This design was run with a modified .lib file in place of the original IHP SG13G2 PDK's. Gate delays, capacitances and power were changed (see the excerpt below), so these are not the results of the original IHP SG13G2. The PDK's .lef, .gds and wire RC files are unchanged.

<file path="config.mk">
export PLATFORM = ihp-sg13g2
export DESIGN_NAME = query_scheduler
export DESIGN_NICKNAME = d
export VERILOG_FILES = /design/src/rtl/query_scheduler_pkg.sv /design/src/rtl/query_scheduler_sync_fifo.sv /design/src/rtl/query_scheduler.sv
export SDC_FILE = /design/constraint.sdc
export NUM_CORES = 1
export LEC_CHECK = 0
export BUFFER_PORTS_ARGS = -buffer_cell sg13g2_buf_4
export CORE_ASPECT_RATIO = 2
export CORE_MARGIN = 22
export CORE_UTILIZATION = 55
export CTS_CLUSTER_SIZE = 6
export DETAILED_ROUTE_END_ITERATION = 12
export GPL_TIMING_DRIVEN = 0
export LIB_FILES = /design/modified/sg13g2_stdcell_typ_1p20V_25C.lib
export PLACE_DENSITY = 0.82
export SETUP_SLACK_MARGIN = 0.1
export SLEW_MARGIN = 20
export SYNTH_ARGS = -nofsm -noshare
export SYNTH_HDL_FRONTEND = slang
export SYNTH_SLANG_ARGS = --single-unit
</file>
<file path="constraint.sdc">
create_clock -name clk -period 2.05 [get_ports clk]
set_input_delay 0.1025 -clock clk [delete_from_list [all_inputs] [get_ports clk]]
set_output_delay 0.1025 -clock clk [all_outputs]
set_load 0.02 [all_outputs]
</file>
<file path="src/rtl/query_scheduler_pkg.sv">
// Shared constants for the query scheduler: FSM state encodings and result limits.
package query_scheduler_pkg;

  typedef enum logic [2:0] {
    ST_IDLE   = 3'd0,
    ST_INS    = 3'd1,
    ST_LAUNCH = 3'd2,
    ST_WAIT   = 3'd3,
    ST_RESULT = 3'd4
  } state_t;

  // Largest legal quantile in 16-bit fixed point (1.0).
  localparam int unsigned QUANT_MAX = 65536;

  // Fill bit for the latency reported on a search timeout (replicated to DW bits).
  localparam logic TIMEOUT_FILL = 1'b1;

endpackage

</file>
<file path="src/rtl/query_scheduler_sync_fifo.sv">
// Single-clock show-ahead FIFO; a push on a full FIFO is accepted only alongside a pop.
module sync_fifo #(
  parameter int unsigned W     = 8,
  parameter int unsigned DEPTH = 4
) (
  input  logic         clk,
  input  logic         rst,
  input  logic         push,
  input  logic [W-1:0] wdata,
  input  logic         pop,
  output logic [W-1:0] rdata,
  output logic         full,
  output logic         empty
);

  localparam int unsigned AW = (DEPTH > 1) ? $clog2(DEPTH) : 1;

  logic [W-1:0] mem [DEPTH];
  logic [AW:0]  wr_ptr;
  logic [AW:0]  rd_ptr;
  logic         do_push;
  logic         do_pop;

  assign empty   = (wr_ptr == rd_ptr);
  assign full    = (wr_ptr[AW] != rd_ptr[AW]) && (wr_ptr[AW-1:0] == rd_ptr[AW-1:0]);
  assign do_pop  = pop && !empty;
  assign do_push = push && (!full || do_pop);
  assign rdata   = mem[rd_ptr[AW-1:0]];

  always_ff @(posedge clk or negedge rst) begin
    if (!rst) begin
      wr_ptr <= '0;
      rd_ptr <= '0;
    end else begin
      if (do_push) wr_ptr <= wr_ptr + 1'b1;
      if (do_pop)  rd_ptr <= rd_ptr + 1'b1;
    end
  end

  always_ff @(posedge clk) begin
    if (do_push) mem[wr_ptr[AW-1:0]] <= wdata;
  end

endmodule

</file>
<file path="src/rtl/query_scheduler.sv">
// Arbitrates the sketch memories between the insert path and queued quantile queries,
// launching one search at a time and returning its result through a valid/ready port.
//
//   state  | meaning
//   IDLE   | nothing in flight; pick insert grant or pop the next query
//   INS    | insert path owns the sketch memories
//   LAUNCH | operands registered; pulse search_en_o or fail an illegal quantile
//   WAIT   | search running; wait for done or timeout
//   RESULT | result presented until r_ready_i
module query_scheduler
  import query_scheduler_pkg::*;
#(
  parameter int unsigned HW      = 10,
  parameter int unsigned DW      = 64,
  parameter int unsigned QDEPTH  = 4,
  parameter int unsigned STARVE  = 16,
  parameter int unsigned TIMEOUT = 4096
) (
  input  logic          clk,
  input  logic          rst,
  input  logic          q_valid_i,
  output logic          q_ready_o,
  input  logic [DW-1:0] q_id_i,
  input  logic [DW-1:0] q_quantile_i,
  input  logic          ins_req_i,
  output logic          ins_grant_o,
  output logic          search_en_o,
  output logic [DW-1:0] search_id_o,
  output logic [DW-1:0] search_quantile_o,
  input  logic          search_done_i,
  input  logic [DW-1:0] search_latency_i,
  output logic          r_valid_o,
  input  logic          r_ready_i,
  output logic [DW-1:0] r_id_o,
  output logic [DW-1:0] r_latency_o,
  output logic          r_err_o,
  output logic          busy_o
);

  // HW only sizes the downstream sketch datapath; it is checked here for sanity.
  if (HW < 1 || DW < 17 || QDEPTH < 2 || (QDEPTH & (QDEPTH - 1)) != 0) begin : g_bad_params
    $error("query_scheduler: illegal parameter combination");
  end

  localparam int unsigned SW = $clog2(STARVE + 1);
  localparam int unsigned TW = $clog2(TIMEOUT + 1);
  localparam logic [DW-1:0] QMAX = DW'(QUANT_MAX);

  state_t          state;
  state_t          state_nxt;
  logic            pop;
  logic [2*DW-1:0] fifo_rdata;
  logic            fifo_full;
  logic            fifo_empty;
  logic [SW-1:0]   starve_cnt;
  logic            starved;
  logic [TW-1:0]   timer;
  logic [DW-1:0]   op_id;
  logic [DW-1:0]   op_quantile;
  logic [DW-1:0]   res_latency;
  logic            res_err;
  logic            illegal;
  logic            in_flight;

  sync_fifo #(
    .W     (2 * DW),
    .DEPTH (QDEPTH)
  ) u_fifo (
    .clk   (clk),
    .rst   (rst),
    .push  (q_valid_i),
    .wdata ({q_quantile_i, q_id_i}),
    .pop   (pop),
    .rdata (fifo_rdata),
    .full  (fifo_full),
    .empty (fifo_empty)
  );

  assign starved   = (starve_cnt == SW'(STARVE));
  assign illegal   = (op_quantile > QMAX);
  assign in_flight = (state == ST_LAUNCH) || (state == ST_WAIT) || (state == ST_RESULT);

  always_comb begin
    state_nxt = state;
    pop       = 1'b0;
    case (state)
      ST_IDLE: begin
        if (ins_req_i && (fifo_empty || !starved)) begin
          state_nxt = ST_INS;
        end else if (!fifo_empty) begin
          pop       = 1'b1;
          state_nxt = ST_LAUNCH;
        end
      end
      // Leaving INS always passes through IDLE, giving the grant a low cycle.
      ST_INS:    if (!ins_req_i || starved) state_nxt = ST_IDLE;
      ST_LAUNCH: state_nxt = illegal ? ST_RESULT : ST_WAIT;
      ST_WAIT:   if (search_done_i || timer == '0) state_nxt = ST_RESULT;
      ST_RESULT: if (r_ready_i) state_nxt = ST_IDLE;
      default:   state_nxt = ST_IDLE;
    endcase
  end

  always_ff @(posedge clk or negedge rst) begin
    if (!rst) state <= ST_IDLE;
    else      state <= state_nxt;
  end

  always_ff @(posedge clk or negedge rst) begin
    if (!rst) begin
      op_id       <= '0;
      op_quantile <= '0;
      starve_cnt  <= '0;
      timer       <= '0;
      res_latency <= '0;
      res_err     <= 1'b0;
    end else begin
      if (pop) begin
        op_id       <= fifo_rdata[DW-1:0];
        op_quantile <= fifo_rdata[2*DW-1:DW];
        starve_cnt  <= '0;
      end else if (!fifo_empty && !in_flight && !starved) begin
        starve_cnt <= starve_cnt + 1'b1;
      end

      // Down-counter: WAIT lasts TIMEOUT cycles before terminal count fires.
      if (state == ST_LAUNCH)                   timer <= TW'(TIMEOUT - 1);
      else if (state == ST_WAIT && timer != '0) timer <= timer - 1'b1;

      if (state == ST_LAUNCH && illegal) begin
        res_err     <= 1'b1;
        res_latency <= '0;
      end else if (state == ST_WAIT) begin
        if (search_done_i) begin
          res_err     <= 1'b0;
          res_latency <= search_latency_i;
        end else if (timer == '0) begin
          res_err     <= 1'b1;
          res_latency <= {DW{TIMEOUT_FILL}};
        end
      end
    end
  end

  assign q_ready_o         = !fifo_full;
  assign ins_grant_o       = (state == ST_INS);
  assign search_en_o       = (state == ST_LAUNCH) && !illegal;
  assign search_id_o       = op_id;
  assign search_quantile_o = op_quantile;
  assign r_valid_o         = (state == ST_RESULT);
  assign r_id_o            = op_id;
  assign r_latency_o       = res_latency;
  assign r_err_o           = res_err;
  assign busy_o            = in_flight;

endmodule
</file>
<file path="ihp-sg13g2_excerpts/config.mk">
# Some lines of ihp-sg13g2/config.mk
# A value set with ?= is a default, which the design's own settings replace.
export DONT_USE_CELLS += \
sg13g2_lgcp_1 \
sg13g2_sighold \
sg13g2_slgcp_1 \
sg13g2_dfrbp_2
export MIN_ROUTING_LAYER    ?= Metal2
export MAX_ROUTING_LAYER    ?= Metal5
</file>
<file path="ihp-sg13g2_excerpts/tech.lef">
# Some lines of ihp-sg13g2/lef/sg13g2_tech.lef
LAYER Metal2
  TYPE ROUTING ;
  DIRECTION VERTICAL ;
  PITCH 0.48 ;
  WIDTH 0.20 ;
END Metal2
LAYER Metal3
  TYPE ROUTING ;
  DIRECTION HORIZONTAL ;
  PITCH 0.42 ;
  WIDTH 0.20 ;
END Metal3
LAYER Metal4
  TYPE ROUTING ;
  DIRECTION VERTICAL ;
  PITCH 0.48 ;
  WIDTH 0.20 ;
END Metal4
LAYER Metal5
  TYPE ROUTING ;
  DIRECTION HORIZONTAL ;
  PITCH 0.42 ;
  WIDTH 0.20 ;
END Metal5
# Some lines of ihp-sg13g2/lef/sg13g2_stdcell.lef
SITE CoreSite
  CLASS CORE ;
  SIZE 0.48 BY 3.78 ;
END CoreSite
</file>
<file path="ihp-sg13g2_excerpts/setRC.tcl">
# Some lines of ihp-sg13g2/setRC.tcl
# kohm/um and pF/um, for estimates until the routed wires are extracted.
set_layer_rc -layer Metal2 -resistance 2.53519E-03 -capacitance 1.69121E-04
set_layer_rc -layer Metal3 -resistance 1.54329E-03 -capacitance 1.82832E-04
set_layer_rc -layer Metal4 -resistance 6.31424E-04 -capacitance 1.66454E-04
set_layer_rc -layer Metal5 -resistance 6.84051E-04 -capacitance 8.57431E-05
set_wire_rc -signal -resistance 2.07259E-03 -capacitance 1.73072E-04
set_wire_rc -clock -resistance 2.48603E-03 -capacitance 1.44812E-04
</file>
<file path="ihp-sg13g2_excerpts/modified/cells.lib">
/* modified .lib: these are not the original PDK's values */
/* Excerpt of the modified library that the flow read. It holds, for a selection of cell families,
   the type with the most total area after synthesis of run 1. It also covers part of the worst
   setup path after synthesis of run 1. Some of that path's arcs have their delay table, with only
   the index points near the path's slews and loads. Of an arc's conditions, only those that set its
   delay on the path are kept. The other tables are samples, cut to their first index points.
   Everything else is left out. */
/* /design/modified/sg13g2_stdcell_typ_1p20V_25C.lib (modified) */
library (sg13g2_stdcell_typ_1p20V_25C) {
  delay_model : table_lookup;
  capacitive_load_unit (1,pf);
  leakage_power_unit : "1pW";
  time_unit : "1ns";
  voltage_unit : "1V";
  nom_voltage : 1.2;
  power_lut_template (POWER_7x7ds1) {
    variable_1 : input_transition_time;
    variable_2 : total_output_net_capacitance;
  }
  lu_table_template (TIMING_DELAY_7x7ds1) {
    variable_1 : input_net_transition;
    variable_2 : total_output_net_capacitance;
  }
  power_lut_template (passive_POWER_7x1ds1) {
    variable_1 : input_transition_time;
  }
  cell (sg13g2_a21oi_1) {
    area : 9.072;
    cell_leakage_power : 96.1607;
    pin (Y) {
      direction : "output";
      function : "!((A1*A2)+B1)";
      max_capacitance : 0.3;
      timing () {
        related_pin : "A1";
        timing_sense : negative_unate;
        timing_type : combinational;
        cell_rise (TIMING_DELAY_7x7ds1) {
          index_1 ("0.0186, 0.0966, 0.174");
          index_2 ("0.001, 0.0234");
          values ( \
            "0.0548849, 0.209083", \
            "0.0849979, 0.24706", \
            "0.101482, 0.278989" \
          );
        }
      }
    }
    pin (A1) {
      direction : "input";
      capacitance : 0.00349615;
    }
    pin (A2) {
      direction : "input";
      capacitance : 0.00353741;
    }
    pin (B1) {
      direction : "input";
      capacitance : 0.00333882;
    }
  }
  cell (sg13g2_and2_1) {
    area : 9.072;
    cell_leakage_power : 132.106;
    pin (X) {
      direction : "output";
      function : "(A*B)";
      max_capacitance : 0.3;
    }
    pin (A) {
      direction : "input";
      capacitance : 0.00353416;
    }
    pin (B) {
      direction : "input";
      capacitance : 0.00352521;
    }
  }
  cell (sg13g2_and2_2) {
    area : 10.8864;
    pin (X) {
      direction : "output";
      function : "(A*B)";
      max_capacitance : 0.6;
      timing () {
        related_pin : "B";
        timing_sense : positive_unate;
        timing_type : combinational;
        cell_rise (TIMING_DELAY_7x7ds1) {
          index_1 ("0.0186, 0.0966");
          index_2 ("0.001, 0.0468");
          values ( \
            "0.141666, 0.269318", \
            "0.196777, 0.325586" \
          );
        }
      }
    }
    pin (A) {
      direction : "input";
      capacitance : 0.00352871;
    }
    pin (B) {
      direction : "input";
      capacitance : 0.00354898;
    }
  }
  cell (sg13g2_buf_4) {
    area : 14.5152;
    pin (X) {
      direction : "output";
      function : "A";
      max_capacitance : 1.2;
      timing () {
        related_pin : "A";
        timing_sense : positive_unate;
        timing_type : combinational;
        cell_fall (TIMING_DELAY_7x7ds1) {
          index_1 ("0.0186, 0.0966, 0.174");
          index_2 ("0.001, 0.0936, 0.156");
          values ( \
            "0.057449, 0.116514, 0.149094", \
            "0.0918575, 0.151851, 0.184575", \
            "0.114563, 0.176475, 0.20917" \
          );
        }
      }
    }
    pin (A) {
      direction : "input";
      capacitance : 0.00481279;
    }
  }
  cell (sg13g2_buf_8) {
    area : 23.5872;
    cell_leakage_power : 685.763;
    pin (X) {
      direction : "output";
      function : "A";
      max_capacitance : 2.4;
      internal_power () {
        related_pin : "A";
        rise_power (POWER_7x7ds1) {
          index_1 ("0.0186, 0.0966");
          index_2 ("0.001, 0.1872");
          values ( \
            "0.0372751, 0.0415382", \
            "0.0365408, 0.0394907" \
          );
        }
      }
    }
    pin (A) {
      direction : "input";
      capacitance : 0.0111355;
    }
  }
  cell (sg13g2_dfrbpq_1) {
    area : 48.9888;
    cell_leakage_power : 561.568;
    pin (Q) {
      direction : "output";
      function : "IQ";
      max_capacitance : 0.3;
      timing () {
        related_pin : "CLK";
        timing_sense : non_unate;
        timing_type : rising_edge;
        cell_fall (TIMING_DELAY_7x7ds1) {
          index_1 ("0.0186, 0.0966, 0.174");
          index_2 ("0.001, 0.0234, 0.039");
          values ( \
            "0.246856, 0.334589, 0.38997", \
            "0.30703, 0.394965, 0.450565", \
            "0.347483, 0.435371, 0.49091" \
          );
        }
      }
    }
    pin (CLK) {
      direction : "input";
      capacitance : 0.00279738;
      internal_power () {
        rise_power (passive_POWER_7x1ds1) {
          index_1 ("0.0186, 0.0966");
          values ( \
            "0.0109363, 0.0105539" \
          );
        }
      }
    }
    pin (D) {
      direction : "input";
      capacitance : 0.00143382;
    }
    pin (RESET_B) {
      direction : "input";
      capacitance : 0.00513753;
    }
    ff (IQ,IQN) {
      clear : "RESET_B'";
      clocked_on : "CLK";
      next_state : "D";
    }
  }
  cell (sg13g2_inv_1) {
    area : 5.4432;
    cell_leakage_power : 49.7725;
    pin (Y) {
      direction : "output";
      function : "!(A)";
      max_capacitance : 0.3;
    }
    pin (A) {
      direction : "input";
      capacitance : 0.00301082;
    }
  }
  cell (sg13g2_inv_4) {
    area : 10.8864;
    pin (Y) {
      direction : "output";
      function : "!(A)";
      max_capacitance : 1.2;
      timing () {
        related_pin : "A";
        timing_sense : negative_unate;
        timing_type : combinational;
        cell_fall (TIMING_DELAY_7x7ds1) {
          index_1 ("0.0186, 0.0966");
          index_2 ("0.001, 0.0936, 0.156");
          values ( \
            "0.0208187, 0.0923063, 0.136887", \
            "0.0409348, 0.150627, 0.199124" \
          );
        }
      }
    }
    pin (A) {
      direction : "input";
      capacitance : 0.0117822;
    }
  }
  cell (sg13g2_mux2_1) {
    area : 18.144;
    cell_leakage_power : 189.681;
    pin (X) {
      direction : "output";
      function : "(!S*A0)+(S*A1)";
      max_capacitance : 0.3;
      timing () {
        related_pin : "S";
        timing_sense : negative_unate;
        timing_type : combinational;
        when : "(A0 * !A1)";
        cell_fall (TIMING_DELAY_7x7ds1) {
          index_1 ("0.0186, 0.0966");
          index_2 ("0.001, 0.0234");
          values ( \
            "0.173259, 0.255855", \
            "0.21499, 0.297496" \
          );
        }
      }
      internal_power () {
        related_pin : "S";
        rise_power (POWER_7x7ds1) {
          index_1 ("0.0186, 0.0966, 0.174");
          index_2 ("0.001, 0.0234");
          values ( \
            "0.00771525, 0.00803876", \
            "0.00763762, 0.00794472", \
            "0.0076111, 0.00785802" \
          );
        }
      }
    }
    pin (A0) {
      direction : "input";
      capacitance : 0.00389277;
    }
    pin (A1) {
      direction : "input";
      capacitance : 0.00403845;
    }
    pin (S) {
      direction : "input";
      capacitance : 0.00707043;
    }
  }
  cell (sg13g2_nand3_1) {
    area : 9.072;
    cell_leakage_power : 135.136;
    pin (Y) {
      direction : "output";
      function : "!(A*B*C)";
      max_capacitance : 0.3;
      timing () {
        related_pin : "A";
        timing_sense : negative_unate;
        timing_type : combinational;
        cell_rise (TIMING_DELAY_7x7ds1) {
          index_1 ("0.0186, 0.0966");
          index_2 ("0.001, 0.0234, 0.039");
          values ( \
            "0.0376593, 0.131399, 0.19496", \
            "0.0724625, 0.194581, 0.260186" \
          );
        }
      }
    }
    pin (A) {
      direction : "input";
      capacitance : 0.00279338;
    }
    pin (B) {
      direction : "input";
      capacitance : 0.00291921;
    }
    pin (C) {
      direction : "input";
      capacitance : 0.00288979;
    }
  }
  cell (sg13g2_nor2_1) {
    area : 7.2576;
    cell_leakage_power : 116.093;
    pin (Y) {
      direction : "output";
      function : "!(A+B)";
      max_capacitance : 0.3;
    }
    pin (A) {
      direction : "input";
      capacitance : 0.00407451;
    }
    pin (B) {
      direction : "input";
      capacitance : 0.00391154;
    }
  }
  cell (sg13g2_nor2_2) {
    area : 10.8864;
    pin (Y) {
      direction : "output";
      function : "!(A+B)";
      max_capacitance : 0.3;
      timing () {
        related_pin : "A";
        timing_sense : negative_unate;
        timing_type : combinational;
        cell_rise (TIMING_DELAY_7x7ds1) {
          index_1 ("0.0966, 0.174");
          index_2 ("0.001, 0.0234");
          values ( \
            "0.0727646, 0.158802", \
            "0.0865249, 0.186447" \
          );
        }
      }
    }
    pin (A) {
      direction : "input";
      capacitance : 0.00777645;
    }
    pin (B) {
      direction : "input";
      capacitance : 0.00750979;
    }
  }
  cell (sg13g2_o21ai_1) {
    area : 9.072;
    cell_leakage_power : 141.837;
    pin (Y) {
      direction : "output";
      function : "!((A1+A2)*B1)";
      max_capacitance : 0.3;
      timing () {
        related_pin : "A1";
        timing_sense : negative_unate;
        timing_type : combinational;
        cell_rise (TIMING_DELAY_7x7ds1) {
          index_1 ("0.0186, 0.0966, 0.174");
          index_2 ("0.001, 0.0234");
          values ( \
            "0.107615, 0.360039", \
            "0.153511, 0.412212", \
            "0.183353, 0.456862" \
          );
        }
      }
    }
    pin (A1) {
      direction : "input";
      capacitance : 0.00360756;
    }
    pin (A2) {
      direction : "input";
      capacitance : 0.00357444;
    }
    pin (B1) {
      direction : "input";
      capacitance : 0.0034343;
    }
  }
  cell (sg13g2_or3_1) {
    area : 12.7008;
    cell_leakage_power : 178.008;
    pin (X) {
      direction : "output";
      function : "(A+B+C)";
      max_capacitance : 0.3;
      timing () {
        related_pin : "A";
        timing_sense : positive_unate;
        timing_type : combinational;
        cell_rise (TIMING_DELAY_7x7ds1) {
          index_1 ("0.0186, 0.0966, 0.174");
          index_2 ("0.001, 0.0234");
          values ( \
            "0.0936068, 0.191686", \
            "0.152891, 0.251542", \
            "0.193197, 0.293431" \
          );
        }
      }
    }
    pin (A) {
      direction : "input";
      capacitance : 0.00352815;
    }
    pin (B) {
      direction : "input";
      capacitance : 0.00343758;
    }
    pin (C) {
      direction : "input";
      capacitance : 0.00326819;
    }
  }
  cell (sg13g2_tiehi) {
    area : 7.2576;
    cell_leakage_power : 43.5496;
    pin (L_HI) {
      direction : "output";
      function : "1";
    }
  }
  cell (sg13g2_xnor2_1) {
    area : 14.5152;
    cell_leakage_power : 276.569;
    pin (Y) {
      direction : "output";
      function : "!(A^B)";
      max_capacitance : 0.3;
    }
    pin (A) {
      direction : "input";
      capacitance : 0.00579044;
    }
    pin (B) {
      direction : "input";
      capacitance : 0.00524096;
    }
  }
  cell (sg13g2_xor2_1) {
    area : 14.5152;
    pin (X) {
      direction : "output";
      function : "(A^B)";
      max_capacitance : 0.3;
      timing () {
        related_pin : "A";
        timing_sense : positive_unate;
        timing_type : combinational;
        when : "!B";
        cell_fall (TIMING_DELAY_7x7ds1) {
          index_1 ("0.0186, 0.0966");
          index_2 ("0.001, 0.0234");
          values ( \
            "0.142004, 0.241688", \
            "0.188863, 0.290189" \
          );
        }
      }
    }
    pin (A) {
      direction : "input";
      capacitance : 0.00591763;
    }
    pin (B) {
      direction : "input";
      capacitance : 0.00528968;
    }
  }
}
</file>
(results with the modified .lib)
======== After elaboration in Yosys (flattened, before gate mapping) ========
Memories as Yosys holds them, arrays and structs flattened. A register that Yosys moved wholly into a read port is not among the register bits.
Cells that the tools add are included.
storage, ports and cells
  flip-flop bits (word level) ............. 92
  RAM bits ................................ 512
  output and inout port bits .............. 262
  word-level logic and storage cells ...... 80
  memories ................................ 1
cells by class
  add/sub/neg operators ................... 4
  magnitude comparators ................... 1
  equality and inequality tests ........... 12
  muxes and demuxes ....................... 24
  reduce and logical (&&, ||, !) cells .... 31
memories
  memory      depth  width  read ports  clocked after Yosys merged registers in  write ports  RTL line                         text
  u_fifo.mem  4      128    1           1                                        1            query_scheduler_sync_fifo.sv:18  logic [W-1:0] mem [DEPTH];
operator list
  operator                                                                           count
  64-bit 2-to-1 mux                                                                  4
  64-bit by 17-bit greater-than comparator with 1-bit output, second input constant  1
  13-bit 2-to-1 mux                                                                  2
  3-bit 2-to-1 mux                                                                   6
  3-bit case mux with 5 select lines                                                 1
  13-bit zero test                                                                   1
  13-bit nonzero test                                                                1
  13-bit by 1-bit subtractor with 13-bit output, second input constant               1
  5-bit 2-to-1 mux                                                                   2
  1-bit logical AND                                                                  9
  1-bit 2-to-1 mux                                                                   9
  1-bit zero test                                                                    7
  3-bit by 1-bit adder with 3-bit output, second input constant                      2
  3-bit by 2-bit equality test with 1-bit output, second input constant              2
  1-bit logical OR                                                                   6
  2-bit nonzero test                                                                 3
  5-bit by 1-bit adder with 5-bit output, second input constant                      1
  5-bit equality test, second input constant                                         1
  2-bit by 1-bit != test with 1-bit output, second input constant                    2
  4-bit AND reduction                                                                1
  3-bit by 1-bit equality test with 1-bit output, second input constant              1
  3-bit equality test                                                                1
  3-bit equality test, second input constant                                         1
  3-bit zero test                                                                    1
  other kinds (6)                                                                    6

======== Logic depth before layout (Yosys ltp) ========
Gate-level depths: netlist of run 1.
  depth after elaboration ................. 11
  depth in mapped cells ................... 11
  depth with buffers taken out ............ 6

======== Cells and area by module ========
Synthesis of run 1 repeated with hierarchy kept, for this count alone.
unflattened totals
  cells, all modules ...................... 2081
  area total of the unflattened synthesis .. 59290.8 µm²
by module, submodules not included
  module           instances  cells each  area each (µm²)  sequential area each (µm²)
  sync_fifo        1          1279        42083.2          25376.2
  query_scheduler  1          802         17207.7          10483.6

======== Worst setup path after synthesis of run 1 ========
Ideal clock, no wire load.
  path kind ............................... reg2reg
  start point ............................. register u_fifo.wr_ptr[1]
  end point ............................... memory u_fifo.mem[3][100] (netlist bit)
  library setup time ...................... 0.200 ns
  arrival ................................. 1.675 ns
  data required time ...................... 1.850 ns
  path slack .............................. 0.176 ns
  stages on the path, launching flop included .. 12
  path buffers ............................ 5
  clock period less this slack ............ 1.874 ns
  path through ............................ dfrbpq_1 > buf_4 > xor2_1 > nor2_2 > and2_2 > buf_8 > inv_4 > o21ai_1 > buf_4 > buf_16 > buf_16 > mux2_1
on the way
  elaborated cells between the ends (all ways) .. 15
  classes of those cells .................. eq/ne (2); mux (5); reduce/logical (8)
RTL lines
  what                                    RTL line                         text
  start, declared                         query_scheduler_sync_fifo.sv:19  logic [AW:0] wr_ptr;
  start signal, assigned                  query_scheduler_sync_fifo.sv:35  if (do_push) wr_ptr <= wr_ptr + 1'b1;
  2-bit equality test                     query_scheduler_sync_fifo.sv:25  assign full = (wr_ptr[AW] != rd_ptr[AW]) && (wr_ptr[AW-1:0] == rd_ptr[AW-1:0]);
  1-bit logical AND                       query_scheduler_sync_fifo.sv:25
  1-bit zero test                         -
  net q_ready_o                           query_scheduler.sv:22            output logic q_ready_o,
  1-bit logical OR                        query_scheduler_sync_fifo.sv:27  assign do_push = push && (!full || do_pop);
  1-bit logical AND                       query_scheduler_sync_fifo.sv:27
  1-bit 2-to-1 mux                        query_scheduler_sync_fifo.sv:41  if (do_push) mem[wr_ptr[AW-1:0]] <= wdata;
  1-bit 2-to-1 mux (not written as such)  query_scheduler_sync_fifo.sv:41
  end, declared                           query_scheduler_sync_fifo.sv:18
The timed path passes the listed nets, and every way through them passes these cells.

======== Worst setup path in the final report of run 1 ========
  start point ............................. register state[2]
  end point ............................... register res_latency[18], in the netlist r_latency_o[18]
on the way
  longest elaborated chain between the ends .. 4
  elaborated cells between the ends (all ways) .. 7
  classes of those cells .................. eq/ne (2); mux (1); reduce/logical (4)
ends and longest elaborated chain
  what                                                                              RTL line                text
  start, declared                                                                   query_scheduler.sv:49   state_t state;
  start signal, assigned                                                            query_scheduler.sv:106  else state <= state_nxt;
  3-bit by 2-bit equality test with 1-bit output                                    query_scheduler.sv:130  if (state == ST_LAUNCH && illegal) begin
  1-bit logical AND                                                                 query_scheduler.sv:130
  3-bit nonzero test (no source line) / 2-bit nonzero test (equally long branches)  -
  2-bit AND reduction (no source line)                                              -
  end signal, assigned                                                              query_scheduler.sv:136  res_latency <= search_latency_i;
  end signal, assigned                                                              query_scheduler.sv:139  res_latency <= {DW{TIMEOUT_FILL}};
  end, declared                                                                     query_scheduler.sv:60   logic [DW-1:0] res_latency;
Several ways; a longest one is shown, not always the timed one.
A chain may end at the register's enable or synchronous reset.

======== The excerpt's cells in the synthesized netlist of run 1 ========
instances and area
  library cell                   count  total area (µm²)
  dfrbpq_1                       732    35859.8
  mux2_1                         642    11648.4
  buf_8                          60     1415.2
  nor2_1                         140    1016.1
  buf_4                          21     304.8
  nand3_1                        15     136.1
  xnor2_1                        9      130.6
  a21oi_1                        12     108.9
  xor2_1                         5      72.6
  or3_1                          5      63.5
  o21ai_1                        6      54.4
  and2_1                         5      45.4
  inv_1                          8      43.5
  and2_2                         1      10.9
  inv_4                          1      10.9
  nor2_2                         1      10.9
  tiehi                          1      7.3
  types not in the excerpt (22)  412    7783.6
  total                          2076   58722.9

======== Worst setup path after synthesis of run 1, arc by arc ========
Ideal clock, no wire load.
launch
  path kind ............................... reg2reg
  launch clock arrival .................... 0.0000 ns
arc by arc
  library cell  pins    edge in and out  slew at the input (ns)  output load (pF)  cell delay (ns)  output arrival (ns)
  dfrbpq_1      CLK->Q  rise->fall       0.0000                  0.0046            0.2466           0.2466
  buf_4         A->X    fall->fall       0.0398                  0.0238            0.0814           0.3280
  xor2_1        A->X    fall->fall       0.0310                  0.0119            0.1981           0.5261
  nor2_2        A->Y    fall->rise       0.1456                  0.0036            0.0926           0.6187
  and2_2        B->X    rise->rise       0.0632                  0.0113            0.2021           0.8208
  buf_8         A->X    rise->rise       0.0758                  0.0258            0.0860           0.9068
  inv_4         A->Y    rise->fall       0.0266                  0.0270            0.0441           0.9509
  o21ai_1       A1->Y   fall->rise       0.0356                  0.0050            0.1632           1.1140
  buf_4         A->X    rise->rise       0.1507                  0.0790            0.1834           1.2974
  buf_16        A->X    rise->rise       0.0879                  0.1803            0.1154           1.4128
  buf_16        A->X    rise->rise       0.0553                  0.0714            0.0807           1.4935
  mux2_1        S->X    rise->fall       0.0304                  0.0014            0.1812           1.6748
end of the path
  arrival ................................. 1.6748 ns
  data required time ...................... 1.8503 ns
  path slack .............................. 0.1756 ns

(results with the modified .lib)
==> results of run 1 <==
[kinds of logic after synthesis]
kind of cell	Yosys count	synth area share, %
muxes	770	28.14
DFF	732	61.07
and+or+nand+nor	312	4.576
buffers and inverters	221	5.413
AOI/OAI and AO/OA	26	0.4447
xor gates and xnor gates	14	0.3461
other	1	0.01236
[through the flow]
step | worst slack (ns) | setup TNS [ns] | instance area, µm² | power, mW
floorplan | 0.1756 | 0 | 62430 | 44.79
global placement | -0.9652 | -84.45 | 69070 | 51.13
detailed placement | -1.539 | -331.79 | 70230 | 52.66
CTS | -0.08811 | -8.555 | 89110 | 76.80
global route | -0.4106 | -83.17 | 92190 | 82.95
finish | -0.3264 | -28.62 | 92190 | 81.06
[metal layers]
layer   wire length (µm)  up-vias  part of all wire, %
Metal5                 9        -               0.0050
Metal4             15030        8                  8.3
Metal3             65120     1461                   36
Metal2            101300    13212                   56
Metal1                 -    11208                    -
[power breakdown]
part / internal (mW) / total (mW) / switching (mW)
registers: 28.9 / 33.3 / 4.35
clock network: 12.7 / 18.9 / 6.21
logic: 16.8 / 28.9 / 12.1
total: 58.4 / 81.1 / 22.7
[registers in the layout, indices dropped and copies added (netlist names)]
| signal | count |
|---|---|
| starve_cnt | 5 |
| state | 3 |
| timer | 13 |
| u_fifo.mem | 512 |
| u_fifo.wr_ptr | 3 |
| r_id_o | 64 |
| r_err_o | 1 |
| r_latency_o | 64 |
| search_quantile_o | 64 |
| u_fifo.rd_ptr | 3 |
[Yosys cell counts (3+ instances only)]
cell      instances
nand4_1           9
or3_1             5
nand3_1          15
nand3b_1          3
buf_2            19
nor4_1           21
nor2b_1           6
buf_4            21
buf_1           101
xor2_1            5
a21oi_1          12
buf_16           11
inv_1             8
mux4_1          128
o21ai_1           6
nand2b_1          5
xnor2_1           9
dfrbpq_1        732
nand2_1          16
nor2_1          140
a22oi_1           4
nor3_1           75
buf_8            60
and2_1            5
mux2_1          642
[area by class of cell]
class	count	area, µm²	share of cell area [%]
plain buffers	212	4554	4.940
tie cells	512	3716	4.031
repair buffers	1031	19490	21.14
clock buffers	177	8029	8.709
multi-input cells	1122	20440	22.17
flip-flops and latches	732	35900	38.94
inverters	9	61.69	0.06691
[path summary, 6_finish.rpt]
path                                             startpoint                          end  slack (ns)
worst max-delay path                   state[2]$_DFFE_PN0P_  r_latency_o[18]$_DFFE_PN0P_       -0.33
worst min-delay path                              r_ready_i         state[1]$_DFFE_PN0P_        0.32
worst max register to register         state[2]$_DFFE_PN0P_  r_latency_o[18]$_DFFE_PN0P_       -0.33
worst min register to register  u_fifo.mem[0][94]$_DFFE_PP_  u_fifo.mem[0][94]$_DFFE_PP_        0.49
max in group asynchronous                               rst  r_latency_o[22]$_DFFE_PN0P_        0.78
min in group asynchronous                               rst   r_latency_o[9]$_DFFE_PN0P_        0.39
[what timing repair did]
item                       CTS  global route
hold endpoints to repair   580             0
hold buffers               195             0
pin swaps                   82            40
resized for setup          613           199
setup endpoints to repair  693           706
setup buffers              130            89
[critical path, stage by stage, from the launching register on]
cell      delay, ns
dfrbpq_1       0.29
buf_2          0.10
buf_2          0.08
buf_2          0.09
nor2b_2        0.05
buf_2          0.11
and2_1         0.16
buf_1          0.12
nand2_1        0.09
buf_2          0.13
buf_4          0.16
buf_2          0.14
buf_1          0.26
nor2_1         0.16
nor3_2         0.18
==> flow_summary.json, run 1 <==
{
  "status": "complete, but fails checks",
  "violations": "fanout limit, setup timing",
  "post-place-cells": 3204,
  "grt_overflow": 0,
  "ys.flop_type": "dfrbpq_1",
  "hold_viol_final": 0,
  "wl_per_cell_um": 47.82,
  "ant_nets": 0,
  "hold_slack_ns": 0.3169,
  "initial_utilization_pct": 55.15,
  "grt_pass1_wl_um": 235100,
  "grt-busiest-layer": "Metal2",
  "synth_cell_types": 39,
  "powerDensity_nw_per_um2": 879.2,
  "maxCapViolCount": 0,
  "drt-pass1-iter-count": 5,
  "grt_pass1_vias": 25593,
  "reg2reg_depth": 14,
  "rsz0062_at_grt": "yes",
  "synthCells": 2076,
  "finalCritPeriodShare_pct": 115.9,
  "cts_max_level": 5,
  "cts_tree": "done",
  "rows": 122,
  "setup_slack_ns": -0.3264,
  "clk_path_buf_depth": 4,
  "cp.arrival_ns": 2.51,
  "grt_use_metal3_pct": 19.27,
  "die_w_um": 275.1,
  "metal4_usage_pct": 1.653,
  "vias": 25889,
  "ys_top_cells_by_area": "dfrbpq_1 61%, mux2_1 20%, mux4_1 8.3%",
  "start_kind": "register",
  "gp_congestion": 0.5969,
  "remaining_drc_errors": 0,
  "final_nets": 3989,
  "fmax_mhz": 420.8,
  "n_fill_cell": 2342,
  "final_common_cell": "dfrbpq_1",
  "clk_latency_ns": 0.40,
  "stdcell_count": 3795,
  "layout_common_cells": "711 x dfrbpq_1, 641 x mux2_1, 512 x tiehi, 470 x buf_4, 397 x buf_16",
  "numCtsBuffers": 171,
  "fp.dieH_um": 506.1,
  "cp_max_fo": 8,
  "cp.required_ns": 2.19,
  "ir_worst_vdd_uv": 16320,
  "end_kind": "register",
  "min_period_ns": 2.376,
  "yosys_register_bits": 732,
  "synth.top_cell.area_share_pct": 61.07,
  "drv_slew": 0,
  "dieArea_um2": 139200,
  "fanout_violations": 1,
  "relSlewSlack_pct": 84.16,
  "root_buffer": "buf_16",
  "whs_path_depth": 5,
  "critical_path_class": "reg -> reg",
  "ios": 460,
  "synth.cell_area_um2": 58720,
  "yosysWarnings": 1,
  "syn_avg_cell_area_um2": 28.29,
  "grt_use_metal2_pct": 42.61,
  "cellLeakagePower_nw": 2039,
  "drtIter0Drc": 2210,
  "port_buffers": 457,
  "grt_use_total_pct": 15.21,
  "area_growth_pct": 57.00,
  "layout-drive-gt1-share_pct": 30.38,
  "diodes": 0,
  "clock-sinks": 732,
  "wl_um": 181500,
  "clk_pin_slew_ns": 0.02,
  "fin_skew_ns": 0.02051,
  "final_core_util_pct": 86.59,
  "ys_seq_area_share_pct": 61.07,
  "antenna_found_initial": 1,
  "yosys.area.top_type": "dfrbpq_1",
  "nWellTaps": 0,
  "hp-class": "in -> reg",
  "setup_viol": 482,
  "hpwl_um": 101200,
  "grt_max_degree": 17,
  "core_um2": 106500,
  "via_per_inst": 6.822,
  "worst_pin_slew_ns": 0.3973
}
(Power assumes the default switching activity.)
==> inputs of run 2 (changes only) <==
- CELL_PAD_IN_SITES_DETAIL_PLACEMENT: default -> 1
- CELL_PAD_IN_SITES_GLOBAL_PLACEMENT: default -> 1
- CORE_UTILIZATION: 55 -> 49
- PLACE_DENSITY: 0.82 -> 0.84
(results with the modified .lib)
==> run 2 against run 1 <==
- non-clock buffer count grew 16
- flip-flop and latch count stayed put
- fmax up 2.6%
- cell area is 0.48% lower
- first-iteration DRC count grew 5.9%
- core utilization shrank 9.6 points
- largest cell class unchanged
- the run still ends with fanout limit, setup timing unresolved
- count of clock-buffer cells in the layout is the same
- register-to-register slack gained 0.06 ns
==> flow_summary.json, run 2 (synthesis gave the netlist of run 1 again) <==
{
  "status": "complete, but fails checks",
  "violations": "fanout limit, setup timing",
  "dpl_cell_area_um2": 70200,
  "clock-sinks": 732,
  "grt_pass1_wl_um": 254600,
  "preCtsSetupSlack_ns": -1.619,
  "fanout_violations": 1,
  "initial_utilization_pct": 49.29,
  "wl_per_cell_um": 54.89,
  "crit_path_cell_trace": "buf_4, xor2_1, buf_2, nor2_2, and2_2, buf_8, buf_8, buf_8, a21oi_2, buf_8, buf_8, buf_16, buf_16, buf_8, buf_4, mux2_1",
  "clkPwrFrac_pct": 23.3,
  "cts_max_level": 5,
  "end_kind": "register",
  "final_nets": 4005,
  "fin_skew_ns": 0.02832,
  "grt_use_total_pct": 15.12,
  "grt_max_degree": 17,
  "cp-startpoint": "u_fifo.wr_ptr[0]$_DFFE_PN0P_",
  "maxCapViolCount": 0,
  "hp-start": "q_valid_i",
  "start_kind": "register",
  "hold_slack_ns": 0.1689,
  "diodes": 0,
  "clk_latency_ns": 0.40,
  "numCtsBuffers": 171,
  "design_area_um2": 91750,
  "post-place-cells": 3200,
  "layout-drive-gt1-share_pct": 31.09,
  "cellLeakagePower_nw": 2212,
  "rows": 129,
  "drt-pass1-iter-count": 5,
  "grt_pass1_vias": 25855,
  "p_sw_mw": 23.93,
  "wl_um": 209200,
  "final_core_util_pct": 77.02,
  "finalCritPeriodShare_pct": 113.0,
  "hpwl_um": 109600,
  "core_um2": 119100,
  "gp_congestion": 0.5987,
  "die_w_um": 288.8,
  "register_area_um2": 35910,
  "powerDensity_nw_per_um2": 893.6,
  "r2r_start": "u_fifo.wr_ptr[0]$_DFFE_PN0P_",
  "clk_path_buf_depth": 4,
  "crit_top_cell": "buf_8",
  "slowest_delay_ns": 0.28,
  "ios": 460,
  "slowest_stage": "dfrbpq_1",
  "worst_pin_slew_ns": 0.4664,
  "stdcell_count": 3811,
  "drtIter0Drc": 2340,
  "intPower_mw": 58.06,
  "root_buffer": "buf_16",
  "multi_input_area_um2": 20470,
  "ir_worst_vdd_uv": 18570,
  "ant_nets": 0,
  "layout_common_cells": "704 x dfrbpq_1, 640 x mux2_1, 512 x tiehi, 475 x buf_4, 372 x buf_16",
  "grt_overflow": 0,
  "n_fill_cell": 5308,
  "cp.arrival_ns": 2.49,
  "remaining_drc_errors": 0,
  "port_buffers": 457,
  "drv_slew": 0,
  "setup_viol": 679,
  "largest_register_ff_count": 512,
  "setup_slack_ns": -0.2665,
  "area_growth_pct": 56.25,
  "critical_path_class": "reg -> reg",
  "nWellTaps": 0,
  "min_period_ns": 2.316,
  "pwr-share-comb_pct": 35.8,
  "via_per_inst": 7.012,
  "clk_pin_slew_ns": 0.02,
  "relSlewSlack_pct": 81.40,
  "switching_share_pct": 29.18,
  "cts_tree": "done",
  "pwr-share-seq_pct": 40.9,
  "hold_viol_final": 0,
  "vias": 26722,
  "fin_total_pwr_mw": 81.99,
  "rsz0062_at_grt": "yes",
  "dieArea_um2": 154100,
  "antenna_found_initial": 0,
  "fp.dieH_um": 533.6,
  "tns_ns": -82.19,
  "final_common_cell": "dfrbpq_1",
  "fmax_mhz": 431.7,
  "cp.required_ns": 2.23,
  "hp-class": "in -> reg",
  "cp_max_fo": 5
}
## run 2: changes by cell type in the layout (fill, tap and decap cells not counted), sizes merged
cell and delta:
buf +18, dlygate4sd3 -2
## run 2: final cells by class
class | instances | area share [%]
multi-input combinational | 1122 | 22.31
clock buffer | 177 | 8.750
buffer | 212 | 4.908
inverter | 9 | 0.06723
timing repair buffer | 1047 | 20.78
sequential | 732 | 39.14
tie | 512 | 4.050
## run 2: power by group through the flow
| stage | Clock (mW) | Sequential [mW] | Combinational [mW] |
|---|---|---|---|
| floorplan | 0 | 32.1 | 12.7 |
| global placement | 0 | 32.1 | 19.2 |
| detailed placement | 0 | 32.6 | 20.4 |
| CTS | 18.6 | 32.7 | 24.5 |
| global route | 19.6 | 33.9 | 30.4 |
| finish | 19.1 | 33.5 | 29.3 |
## run 2: routing by layer
layer	global-route usage (%)	routed length (µm)	part of all wire, %
Metal2	41.91	117300	56
Metal3	19.74	77660	37
Metal4	1.392	14260	6.8
Metal5	0	1	0.00048
## run 2: final timing paths
check / endpoint / slack, ns / cells after the start
hold / removal: u_fifo.wr_ptr[0]$_DFFE_PN0P_ / 0.17 / 3
hold reg to reg: u_fifo.mem[3][0]$_DFFE_PP_ / 0.49 / 1
setup / recovery: u_fifo.mem[1][2]$_DFFE_PP_ / -0.27 / 16
min in group asynchronous: r_id_o[60]$_DFFE_PN0P_ / 0.50 / 3
setup reg to reg: u_fifo.mem[1][2]$_DFFE_PP_ / -0.27 / 16
max in group asynchronous: r_id_o[30]$_DFFE_PN0P_ / 0.58 / 6
## run 2: critical path, delay by kind of cell, from the launching register on
| kind | cells | cell delay (ns) |
|---|---|---|
| flops | 1 | 0.28 |
| simple gates | 2 | 0.21 |
| buf+inv | 11 | 0.97 |
| mux | 1 | 0.26 |
| compound gates | 1 | 0.13 |
| xor+xnor | 1 | 0.25 |
## run 2: timing repair
| item | 4_1_cts | 5_1_grt |
|---|---|---|
| pin swaps | 82 | 35 |
| hold buffers | 193 | 0 |
| gates resized for setup | 508 | 312 |
| endpoints found under the hold margin | 577 | 0 |
| setup endpoints to repair | 684 | 705 |
| setup buffers | 104 | 137 |
==> inputs of run 3 (changes only) <==
- ABC_AREA: default -> 1
- CORE_UTILIZATION: 49 -> 46
- PLACE_DENSITY: 0.84 -> 0.85
(results with the modified .lib)
==> run 3 against run 2 <==
- the run still ends with fanout limit, setup timing unresolved
- clock power rose by 3%
- worst setup slack got worse by 0.60 ns
- critical path depth rose by 9
- critical path type unchanged
- largest cell class unchanged
==> flow_summary.json, run 3 <==
{
  "fp.dieH_um": 561.7,
  "finalCritPeriodShare_pct": 142.4,
  "fin_total_pwr_mw": 88.16,
  "path_buf_inv": 19,
  "layout_common_cells": "989 x nor2_1, 689 x dfrbpq_1, 517 x buf_4, 512 x tiehi, 489 x a21oi_1",
  "remaining_drc_errors": 0,
  "grt_use_total_pct": 20.26,
  "drv_slew": 0,
  "clk_path_buf_depth": 4,
  "nWellTaps": 0,
  "drtIter0Drc": 5646,
  "cp_max_fo": 3,
  "end_kind": "register",
  "critical_path_class": "reg -> reg",
  "diodes": 0,
  "clk_latency_ns": 0.43,
  "hp-class": "in -> reg",
  "top_layer": "Metal5",
  "design_area_um2": 99090,
  "maxCapViolCount": 0,
  "cts_max_level": 5,
  "yosys_register_bits": 732,
  "hpwl_um": 163400,
  "final_common_cell": "nor2_1",
  "gp_congestion": 0.6584,
  "slowest_stage": "nand4_1",
  "worst_pin_slew_ns": 0.5417,
  "drt-pass1-iter-count": 5,
  "wl_metal4_um": 65660,
  "grt_pass1_vias": 38302,
  "root_buffer": "buf_16",
  "ios": 460,
  "slowest_delay_ns": 0.35,
  "ys.flop_type": "dfrbpq_1",
  "largest_register_ff_count": 512,
  "violations": "fanout limit, setup timing",
  "cp.arrival_ns": 3.13,
  "setup_viol": 732,
  "hold_viol_final": 0,
  "cts_tree": "done",
  "port_buffers": 458,
  "hp-start": "search_latency_i[18]",
  "dr_wl_metal3_um": 100200,
  "yosysMostFrequentCell": "nor2_1",
  "yosys.area.top_type": "dfrbpq_1",
  "grt_overflow": 0,
  "stdcell_count": 5815,
  "layout-drive-gt1-share_pct": 30.92,
  "ys_top_cells_by_area": "dfrbpq_1 58%, nor2_1 15%, a21oi_1 10%",
  "final_nets": 6009,
  "rsz0062_at_grt": "yes",
  "numCtsBuffers": 171,
  "rows": 136,
  "synth.cell_area_um2": 61640,
  "relSlewSlack_pct": 78.40,
  "core_um2": 133000,
  "yosysWarnings": 1,
  "syn_avg_cell_area_um2": 15.72,
  "setup_slack_ns": -0.8693,
  "cp.required_ns": 2.26,
  "grt_max_degree": 17,
  "crit_top_cell": "buf_1",
  "min_period_ns": 2.919,
  "grt_pass1_wl_um": 375500,
  "post-place-cells": 5208,
  "dpl_cell_area_um2": 74300,
  "start_kind": "register",
  "antenna_found_initial": 0,
  "powerDensity_nw_per_um2": 889.7,
  "clock-sinks": 732,
  "cellLeakagePower_nw": 2302,
  "initial_utilization_pct": 46.34,
  "cp-startpoint": "starve_cnt[3]$_DFFE_PN0P_",
  "ys_seq_area_share_pct": 58.18,
  "clk_pin_slew_ns": 0.02,
  "vias": 44075,
  "via_per_inst": 7.580,
  "synth_cell_types": 25,
  "wl_um": 316400,
  "r2r_start": "starve_cnt[3]$_DFFE_PN0P_",
  "dieArea_um2": 170100,
  "synth.top_cell.area_share_pct": 58.18,
  "yosys-top-cells-count": "1286 x nor2_1, 732 x dfrbpq_1, 708 x a21oi_1",
  "area_growth_pct": 60.77,
  "ant_nets": 0,
  "status": "complete, but fails checks",
  "ir_worst_vdd_uv": 40300,
  "fmax_mhz": 342.6,
  "synthCells": 3921,
  "fanout_violations": 1,
  "die_w_um": 302.8,
  "fin_skew_ns": 0.04500,
  "wl_per_cell_um": 54.41,
  "path_delay_family": "buffers and inverters",
  "routedLengthmetal2_um": 150000
}
==> run 3: changes by cell type after synthesis, moves of 128 or more <==
cell     previous run  this run
mux4_1            128         0
inv_1               8       335
nor2_1            140      1286
mux2_1            642         0
a21oi_1            12       708
nor3_1             75       274
==> run 3: worst reg2reg max path, stage by stage, from the launching register on <==
cell and delay (ns):
dfrbpq_2 0.33, inv_4 0.07, nand4_1 0.35, inv_2 0.23, nor2_2 0.13, nor2_2 0.12, buf_2 0.10, nand2_2 0.12
buf_1 0.11, buf_1 0.07, buf_1 0.06, buf_1 0.06, buf_2 0.07, buf_1 0.07, buf_1 0.07, buf_2 0.07
buf_1 0.06, buf_1 0.06, buf_1 0.07, buf_2 0.07, buf_1 0.07, buf_1 0.07, buf_1 0.07, nand2b_1 0.08
a21oi_2 0.08, inv_1 0.07
==> run 3: area by class of cell <==
type	instances	area (µm²)
fill	7573	33910
clock buffer	177	8029
buffer	353	6196
multi-input combinational	2498	23740
inverter	337	1878
sequential	732	35940
tie	512	3716
timing repair buffer	1206	19590
==> run 3: routing by layer <==
| layer | vias up | track usage [%] |
|---|---|---|
| Metal1 | 16686 | - |
| Metal2 | 22142 | 55.62 |
| Metal3 | 5101 | 22.47 |
| Metal4 | 146 | 7.345 |
| Metal5 | - | 0 |
==> run 3: through the flow <==
stage          TNS, ns  util, %  setup WS (ns)  hold WS [ns]
2_1_floorplan        0        -         0.1714        0.2577
3_3_place_gp   -354.27    54.13        -0.6796        0.3373
3_5_place_dp   -590.29    55.86         -1.424        0.3445
4_1_cts        -119.01    71.01        -0.3451       0.01460
5_1_grt        -442.06    74.50        -0.8989       0.03209
6_report       -418.89    74.50        -0.8693        0.1316
==> run 3: worst paths after layout <==
kind	slack (ns)	endpoint	cells past startpoint
min reg2reg	0.46	u_fifo.mem[0][72]$_DFFE_PP_	2
min	0.13	r_latency_o[18]$_DFFE_PN0P_	5
max reg2reg	-0.87	state[1]$_DFFE_PN0P_	25
max in group asynchronous	0.40	timer[11]$_DFFE_PN0P_	6
max	-0.87	state[1]$_DFFE_PN0P_	25
min in group asynchronous	0.48	search_quantile_o[22]$_DFFE_PN0P_	2
==> run 3: cell families after synthesis <==
| family | Yosys count | share of synthesized area, % |
|---|---|---|
| other | 1 | 0.01178 |
| and+or+nand+nor | 1650 | 20.41 |
| DFF | 732 | 58.18 |
| buffers and inverters | 690 | 7.707 |
| xor gates and xnor gates | 8 | 0.1884 |
| AOI/OAI and AO/OA | 840 | 13.50 |
==> run 3: what timing repair did <==
action / 4_1_cts / 5_1_grt
pin swaps: 117 / 119
setup endpoints to repair: 732 / 732
cloned: 0 / 0
resized for setup: 1157 / 551
setup buffers: 181 / 107
endpoints found under the hold margin: 526 / 0
hold buffers: 142 / 0
==> run 3: power breakdown <==
part	internal (mW)	switching, mW	total, mW
sequential	27.8	4.30	32.1
combinational	14.8	21.7	36.5
clock	12.7	6.88	19.6
